**config.mk**
```make
export PLATFORM = asap7
export DESIGN_NAME = seg7_io_display
export DESIGN_NICKNAME = d
export VERILOG_FILES = /design/src/rtl/seg7_io_display.sv
export SDC_FILE = /design/constraint.sdc
export NUM_CORES = 1
export LEC_CHECK = 0
export ABC_AREA = 1
export BUFFER_PORTS_ARGS = -buffer_cell BUFx4_ASAP7_75t_R
export CAP_MARGIN = 5
export CORE_MARGIN = 0.75
export CORE_UTILIZATION = 56
export CORNER = BC
export CTS_CLUSTER_DIAMETER = 25
export CTS_CLUSTER_SIZE = 8
export DETAILED_ROUTE_END_ITERATION = 6
export GPL_TIMING_DRIVEN = 1
export PLACE_DENSITY = 0.77
export SETUP_SLACK_MARGIN = 40.0
export SLEW_MARGIN = 15
export SYNTH_ARGS = -nofsm -noshare
export SYNTH_HDL_FRONTEND = slang
export SYNTH_SLANG_ARGS = --single-unit
export TNS_END_PERCENT = 5
```
**constraint.sdc**
```tcl
# times in ps, capacitances in fF
create_clock -name clock -period 205 [get_ports clock]
set_input_delay 30.75 -clock clock [delete_from_list [all_inputs] [get_ports clock]]
set_output_delay 30.75 -clock clock [all_outputs]
set_load 3 [all_outputs]
```
**src/rtl/seg7_io_display.sv**
```systemverilog
// ---------------------------------------------------------------------------
// seg7_io_display
//   Reads the value held in a memory-mapped CPU output port and shows it in
//   decimal on an 8-digit, time-multiplexed, active-low seven-segment display.
//   A new value is converted to BCD by a sequential double-dabble converter,
//   which takes one bit per clock (32 cycles per conversion).
//
// Parameters
//   SCAN_DIV : number of clock cycles each digit stays enabled (2 .. 2^20)
//   LZ_BLANK : 1 = blank leading zeros (digit 0 is always shown)
//
// Ports
//   clock    in   single clock; all state updates on the rising edge
//   reset    in   synchronous, active-high
//   value_in in   32-bit unsigned value from the I/O output port register
//   blank    in   1 = all digit enables off (internal state keeps running)
//   an_n     out  8 active-low digit enables, bit i = decimal digit i
//   seg_n    out  7 active-low segments, bit0 = a ... bit6 = g
//   busy     out  high while a conversion is in progress
// ---------------------------------------------------------------------------
module seg7_io_display #(
    parameter int SCAN_DIV = 50000,
    parameter bit LZ_BLANK = 1'b1
) (
    input  logic        clock,
    input  logic        reset,
    input  logic [31:0] value_in,
    input  logic        blank,
    output logic [7:0]  an_n,
    output logic [6:0]  seg_n,
    output logic        busy
);

    localparam int PW = (SCAN_DIV > 1) ? $clog2(SCAN_DIV) : 1;
    localparam logic [PW-1:0] PRESC_LAST = PW'(SCAN_DIV - 1);

    typedef enum logic {IDLE, CONV} state_t;

    state_t        state_q;
    logic [31:0]   last_value_q;
    logic [31:0]   shift_q, shift_d;
    logic [39:0]   bcd_q, bcd_d;
    logic [39:0]   bcd_adj;
    logic [4:0]    bit_cnt_q;
    logic [31:0]   disp_digits_q;
    logic          ovf_q;
    logic [PW-1:0] prescaler_q;
    logic [2:0]    scan_idx_q;

    // One double-dabble iteration: add 3 to each BCD nibble >= 5, then
    // shift the combined {bcd, shift} register left by one bit.
    always_comb begin
        bcd_adj = bcd_q;
        for (int i = 0; i < 10; i++) begin
            if (bcd_q[4*i +: 4] >= 4'd5)
                bcd_adj[4*i +: 4] = bcd_q[4*i +: 4] + 4'd3;
        end
        {bcd_d, shift_d} = {bcd_adj, shift_q} << 1;
    end

    always_ff @(posedge clock) begin
        if (reset) begin
            state_q       <= IDLE;
            last_value_q  <= 32'd0;
            shift_q       <= 32'd0;
            bcd_q         <= 40'd0;
            bit_cnt_q     <= 5'd0;
            disp_digits_q <= 32'd0;
            ovf_q         <= 1'b0;
            prescaler_q   <= '0;
            scan_idx_q    <= 3'd0;
        end else begin
            // The digit scan runs free of the converter and of blank.
            if (prescaler_q == PRESC_LAST) begin
                prescaler_q <= '0;
                scan_idx_q  <= scan_idx_q + 3'd1;
            end else begin
                prescaler_q <= prescaler_q + 1'b1;
            end

            case (state_q)
                IDLE: begin
                    // A value that changed during a conversion differs from
                    // last_value here, so it is picked up on this edge.
                    if (value_in != last_value_q) begin
                        shift_q      <= value_in;
                        last_value_q <= value_in;
                        bcd_q        <= 40'd0;
                        bit_cnt_q    <= 5'd0;
                        state_q      <= CONV;
                    end
                end
                CONV: begin
                    shift_q   <= shift_d;
                    bcd_q     <= bcd_d;
                    bit_cnt_q <= bit_cnt_q + 5'd1;
                    if (bit_cnt_q == 5'd31) begin
                        disp_digits_q <= bcd_d[31:0];
                        ovf_q         <= |bcd_d[39:32];
                        state_q       <= IDLE;
                    end
                end
                default: state_q <= IDLE;
            endcase
        end
    end

    assign busy = (state_q == CONV);

    // Display outputs come from registers only; value_in never reaches them.
    logic [3:0] cur_digit;
    logic       upper_zero;

    assign cur_digit = disp_digits_q[{scan_idx_q, 2'b00} +: 4];

    // True when the selected digit and every digit above it are zero.
    always_comb begin
        upper_zero = 1'b1;
        for (int i = 0; i < 8; i++) begin
            if (i >= int'(scan_idx_q) && disp_digits_q[4*i +: 4] != 4'd0)
                upper_zero = 1'b0;
        end
    end

    assign an_n = blank ? 8'hFF : ~(8'b1 << scan_idx_q);

    always_comb begin
        seg_n = 7'h7F;
        if (ovf_q) begin
            seg_n = 7'h3F;
        end else if (LZ_BLANK && scan_idx_q != 3'd0 && upper_zero) begin
            seg_n = 7'h7F;
        end else begin
            case (cur_digit)
                4'd0:    seg_n = 7'h40;
                4'd1:    seg_n = 7'h79;
                4'd2:    seg_n = 7'h24;
                4'd3:    seg_n = 7'h30;
                4'd4:    seg_n = 7'h19;
                4'd5:    seg_n = 7'h12;
                4'd6:    seg_n = 7'h02;
                4'd7:    seg_n = 7'h78;
                4'd8:    seg_n = 7'h00;
                4'd9:    seg_n = 7'h10;
                default: seg_n = 7'h7F;
            endcase
        end
    end

endmodule

```
==> results.py, run 1 <==
metrics = {
    "routing": {
        "wirelength_um": 2762,
        "postRouteAntennaNets": 0,
        "top_layer": "M5",
        "drtPass1Iterations": 4,
        "dr_wl_m3_um": 1501,
        "drt_iter0_markers": 207,
        "wirelength_m2_um": 1075,
        "viasPerCell": 6.684,
        "routedWlPerCell_um": 1.754,
        "num_vias": 10530,
        "drc": 0,
        "dr_wl_m4_um": 142,
    },
    "grt": {
        "grt_pass1_vias": 10220,
        "grt.total_usage": 0.1043,
        "grt-ovfl-total": 0,
        "grt_max_degree": 53,
        "grt_pass1_wl_um": 4669,
    },
    "final_layout": {
        "drive_above_1_share": 0.2911,
        "area_delta_synth_final_pct": 17.68,
        "fin_util": 0.6732,
        "antenna_cells": 0,
        "fin_nets": 1475,
    },
    "timing": {
        "fin_skew_ps": 4.623,
        "fin_crit_sh": 1.476,
        "whs_ps": 2.912,
        "rsz0062_at_grt": "true",
        "finalSetupViolCount": 60,
        "slew_headroom": 0.4921,
        "fmax_ghz": 3.306,
        "hold_viol": 0,
        "period_needed_ps": 302.5,
        "slew_violations": 0,
        "worst_slack_ps": -97.51,
        "tightest_slew_ps": 162.5,
    },
    "synth": {
        "synth_top_cell_area_share": 0.2995,
        "ys_ff_latch": 162,
        "yosysWarningCount": 1,
        "syn_area_um2": 157.7,
        "synthFlopType": "DFFHQNx1",
        "async_flop_share": 0,
        "synth_cell_types": 31,
        "avgSynthCellArea_um2": 0.1226,
        "synth_area_leaders": "DFFHQNx1 (30%), AOI21x1 (9.5%), NAND2x1 (9.4%)",
        "syn_nets": 1321,
        "syn_inst": 1286,
        "yosys.area.top_type": "DFFHQNx1",
        "ys_seq_area_frac": 0.2995,
    },
    "clock_network": {
        "clk_latency_ps": 64,
        "clk_pin_slew_ps": 15,
        "clkSinkCount": 162,
        "cts_tree": "done",
        "clock_path_buffers": 2,
        "cts_buffers": 17,
        "cts_root_buffer": "BUFx4",
        "htreeDepth": 4,
    },
    "setup_path": {
        "critPathMaxStageDelay_ps": 50,
        "reg2regPathDepth": 11,
        "rr_startpoint": "last_value_q[30]",
        "reg2reg_to": "shift_q[26]",
        "critPathSlowestCell": "DFFHQNx2",
        "start_kind": "flip-flop",
        "endpoint_kind": "primary output",
        "crit_end": "seg_n[0]",
        "cp.depth": 11,
        "crit_arrival_ps": 272,
        "path_buf_inv": 3,
        "cp_max_fo": 12,
        "crit_start": "scan_idx_q[0]",
        "path_class": "flip-flop to primary output",
        "crit_chain": "BUFx4f, NOR2x1, OAI21x1, AOI21x1, NOR2x1, BUFx6f, OAI21x1, NOR2x1, NAND2x1, NAND2x2, BUFx6f",
        "cp.required_ps": 174,
        "crit_family": "simple AND/OR/NAND/NOR gates",
        "crit_top_cell": "NOR2x1",
        "reg2reg_slack_ps": -4,
    },
    "die": {
        "die_y_um": 18.28,
        "ios": 51,
        "dieArea_um2": 334.2,
        "die_x_um": 18.28,
        "floorplan.initialDensity": 0.5721,
        "rows": 61,
        "fp.coreArea_um2": 275.7,
    },
    "worst_hold_path": {
        "min_path_type": "input pin to flip-flop",
    },
    "pwr": {
        "max-vdd-ir-drop_mv": 7.833,
        "power_mw": 3.016,
        "p_leak_nw": 127.4,
        "p_per_area_mw_per_mm2": 16250,
    },
    "placement": {
        "globalplace.congestion": 0.5633,
        "dp_hpwl_um": 2041,
        "io_buffers": 50,
    },
    "status": {
        "violations": "setup timing",
        "status": "finished, violations left",
    },
    "job": {
        "cap_viol_max_count": 0,
    },
}
-- final cells by class --
class	instances	area [um^2]
clock buffers	27	5.803
clock inverters	5	0.9185
fillers	1370	90.09
inverters	197	8.777
multi-input cells	854	97.55
flip-flops and latches	162	47.36
well taps	122	3.558
repair buffers	208	21.65
-- tightest hold or removal path, stage by stage --
cell and delay [ps]:
BUFx4 17, BUFx3 14, NAND2x1 9, AOI21x1 7
-- synthesized netlist by cell type (5+ instances only) --
cell type  count
AND2x2        26
AND3x1        16
AND4x1        11
AO21x1        58
AO22x1        22
AO32x1         8
AOI21x1      129
AOI22x1        8
BUFx2         49
BUFx3         14
BUFx6f         7
DFFHQNx1     162
INVx1        195
NAND2x1      170
NAND2x2        7
NAND3x1       89
NOR2x1       140
OA21x2         5
OAI21x1       63
OAI22x1        6
OR2x2          9
XNOR2x2       30
XOR2x2        47
-- per-stage QoR --
step	TNS (ps)	setup slack (ps)	area (um^2)	std cells
5_1_grt	-1547	-108.6	185.6	1575
6_report	-912.0	-97.51	185.6	1575
3_3_place_gp	-999.1	-38.48	174.4	1526
3_5_place_dp	-1100	-41.33	174.4	1526
2_1_floorplan	-192.7	-30.72	158.2	1286
4_1_cts	-881.2	-100.1	184.8	1573
-- placed cells by master (no fill, tap or decap), types with 4 or more instances in the layout --
cell type and instances:
INVx1 189, NAND2x1 164, DFFHQNx1 155, NOR2x1 133, AOI21x1 129, BUFx3 108, NAND3x1 84, OAI21x1 63
AO21x1 58, XOR2x2 47, BUFx6f 41, BUFx4 40, XNOR2x2 30, AND2x2 23, AO22x2 20, AND3x1 16
BUFx10 16, NAND2x2 13, BUFx2 13, AND4x1 11, BUFx4f 10, OR2x2 9, NOR2x2 9, AOI22x1 8
AO32x1 8, OAI22x1 6, DFFHQNx2 6, NAND3x2 5, OA21x2 5, INVx2 5, INVx3 4, BUFx24 4
-- sequential cells by signal, indices dropped and copies added (netlist names) --
| register | flops |
|---|---|
| shift_q | 32 |
| bcd_q | 40 |
| bit_cnt_q | 5 |
| ovf_q | 1 |
| last_value_q | 32 |
| busy | 1 |
| disp_digits_q | 32 |
| scan_idx_q | 3 |
| prescaler_q | 16 |
-- cells by family (layout without fill, tap and decap cells) --
group           Yosys count  in the layout  synth area share
simple gates            475            475            0.3110
compound gates          302            302            0.2173
buf+inv                 270            437           0.09392
flops                   162            162            0.2995
xor+xnor                 77             77           0.07830
-- where the power goes --
| group | internal, mW | total (mW) | leakage, nW | switching [mW] |
|---|---|---|---|---|
| combinational | 0.212 | 0.455 | 94.6 | 0.242 |
| sequential | 1.22 | 1.25 | 26.8 | 0.0227 |
| clock | 0.812 | 1.32 | 5.97 | 0.503 |
| total | 2.25 | 3.02 | 127 | 0.768 |
-- how the worst min path moves through the flow --
stage / from / end / slack (ps) / depth (start not counted)
2_1_floorplan: value_in[10] / last_value_q[10] / 36 / 2
3_3_place_gp: prescaler_q[15] / prescaler_q[15] / 41 / 1
3_5_place_dp: prescaler_q[15] / prescaler_q[15] / 41 / 1
4_1_cts: value_in[20] / last_value_q[20] / 0.06 / 4
5_1_grt: value_in[21] / last_value_q[21] / 1 / 4
6_report: value_in[7] / last_value_q[7] / 3 / 4
-- metal layers --
layer / global-route usage / vias up
M2: 0.2314 / 5729
M6: 0 / 0
M5: 0.01856 / 0
M1: - / 4393
M7: 0 / -
M3: 0.2332 / 362
M4: 0.01927 / 43
-- timing repair --
action,CTS,global route
hold endpoints to repair,11,2
setup buffers,7,0
gates resized for setup,69,19
hold buffers,8,2
pin swaps,85,68
setup endpoints to repair,167,171
gates cloned,0,0
(Power assumes the default switching activity.)
==> run 2: changes to the inputs <==
- CORE_ASPECT_RATIO: default -> 0.5
==> results.py, run 2 (same netlist as run 1, synthesis figures left out) <==
metrics = {
    "placement": {
        "io_buffers": 50,
        "place_ws_ps": -39.47,
        "globalplace.congestion": 0.5722,
        "place_inst": 1494,
        "dp_hpwl_um": 2117,
        "placed_cell_area_um2": 174.0,
    },
    "timing": {
        "finalSetupViolCount": 102,
        "tightest_slew_ps": 132.8,
        "slew_violations": 0,
        "fin_skew_ps": 6.110,
        "hold_viol": 0,
        "rsz0062_at_grt": "true",
        "period_needed_ps": 302.6,
        "worst_slack_ps": -97.63,
        "fin_crit_sh": 1.476,
        "slew_headroom": 0.5851,
        "fmax_ghz": 3.304,
    },
    "die": {
        "die_x_um": 25.23,
        "die_y_um": 13.37,
        "ios": 51,
        "rows": 43,
        "dieArea_um2": 337.3,
        "fp.coreArea_um2": 275.2,
        "floorplan.initialDensity": 0.5731,
    },
    "pwr": {
        "p_leak_nw": 129.3,
        "p_per_area_mw_per_mm2": 18250,
        "power_mw": 3.398,
        "max-vdd-ir-drop_mv": 13.17,
    },
    "final_layout": {
        "mostFrequentLayoutCell": "INVx1",
        "regArea_um2": 47.34,
        "fin_nets": 1469,
        "fin_util": 0.6764,
        "drive_above_1_share": 0.2882,
        "top_register": "bcd_q",
        "final_area_um2": 186.2,
        "layout_common_cells": "INVx1 (187), NAND2x1 (162), DFFHQNx1 (156)",
        "antenna_cells": 0,
        "final_cells": 1533,
        "num-fill-cells": 1304,
        "largest_reg_flops": 40,
        "area_delta_synth_final_pct": 18.04,
        "multi_input_area_um2": 97.48,
    },
    "setup_path": {
        "critPathMaxStageDelay_ps": 50,
        "crit_family": "simple AND/OR/NAND/NOR gates",
        "crit_start": "scan_idx_q[0]",
        "endpoint_kind": "primary output",
        "path_class": "flip-flop to primary output",
        "critPathSlowestCell": "DFFHQNx2",
        "crit_arrival_ps": 272,
        "reg2reg_slack_ps": -9,
        "crit_chain": "BUFx6f, NOR2x2, AND2x2, NOR2x1, AOI21x1, NOR2x1, AOI21x1, NOR3x2, NAND2x2, BUFx6f",
        "cp_max_fo": 7,
        "reg2reg_to": "shift_q[4]",
        "cp.required_ps": 174,
        "path_buf_inv": 2,
        "rr_startpoint": "last_value_q[30]",
        "reg2regPathDepth": 11,
        "start_kind": "flip-flop",
    },
    "routing": {
        "wirelength_um": 2813,
        "drc": 0,
        "wirelength_m2_um": 1120,
        "drtPass1Iterations": 4,
        "dr_wl_m3_um": 1460,
        "dr_wl_m4_um": 200,
        "viasPerCell": 6.966,
        "postRouteAntennaNets": 0,
        "drt_iter0_markers": 156,
        "num_vias": 10680,
        "routedWlPerCell_um": 1.835,
    },
    "clock_network": {
        "cts_root_buffer": "BUFx8",
        "htreeDepth": 4,
        "clock_path_buffers": 2,
        "clk_pin_slew_ps": 11,
        "cts_tree": "done",
        "clkSinkCount": 162,
        "clk_latency_ps": 62,
        "cts_buffers": 17,
    },
    "grt": {
        "grt_max_degree": 47,
        "grt_pass1_vias": 10520,
        "grt-ovfl-total": 0,
        "grt_pass1_wl_um": 4762,
        "grt.total_usage": 0.1071,
    },
    "worst_hold_path": {
        "hold_start": "reset",
        "min_path_type": "input pin to flip-flop",
        "hold_depth": 3,
        "min_to": "bcd_q[8]",
    },
    "job": {
        "cap_viol_max_count": 0,
    },
    "status": {
        "status": "finished, violations left",
        "violations": "setup timing",
    },
}
==> run 2: layout make-up <==
type	count	area share
clock buffers	25	0.04119
clock inverters	7	0.007440
inverters	197	0.04746
multi-input cells	854	0.5236
flip-flops and latches	162	0.2543
well taps	86	0.01347
repair buffers	202	0.1125
==> run 2: how the worst max path moves through the flow <==
| stage | slack, ps | cells after the start | to |
|---|---|---|---|
| after floorplan | -31 | 9 | seg_n[0] |
| after global placement | -34 | 12 | seg_n[0] |
| after detailed placement | -39 | 11 | seg_n[3] |
| after CTS | -99 | 11 | seg_n[5] |
| after global routing | -109 | 11 | seg_n[5] |
| final | -98 | 10 | seg_n[1] |
==> run 2: layer usage <==
layer / vias up / track usage / part of all wire
M5: 0 / 0.01675 / 0.011
M2: 5831 / 0.2395 / 0.40
M6: 0 / 0 / 0
M7: - / 0 / 0
M4: 53 / 0.02935 / 0.071
M1: 4384 / - / -
M3: 411 / 0.2307 / 0.52
==> run 2: through the flow <==
stage	hold WS (ps)	TNS [ps]
2_1_floorplan	35.59	-192.7
3_3_place_gp	40.80	-821.8
3_5_place_dp	41.30	-944.9
4_1_cts	1.487	-906.8
5_1_grt	2.416	-1917
6_report	4.779	-1114
==> run 2: repair_timing <==
action | in CTS | in global routing
hold buffers | 1 | 0
pin swaps | 86 | 61
gates resized for setup | 64 | 16
setup buffers | 6 | 0
hold endpoints to repair | 5 | 0
setup endpoints to repair | 172 | 173
==> run 2: power breakdown <==
| part | switching, mW | internal (mW) | total, mW |
|---|---|---|---|
| combinational | 0.244 | 0.215 | 0.459 |
| clock | 0.581 | 1.11 | 1.69 |
| sequential | 0.0228 | 1.23 | 1.25 |
| total | 0.849 | 2.55 | 3.40 |
==> run 2: worst register-to-register path: stages, from the launching register on <==
cell,delay (ps)
DFFHQNx1,42
XNOR2x2,27
BUFx6f,14
INVx2,5
NAND2x1,8
NOR2x1,10
NAND2x1,10
NOR2x1,12
NAND2x1,16
BUFx6f,22
OAI21x1,22
AOI21x1,9
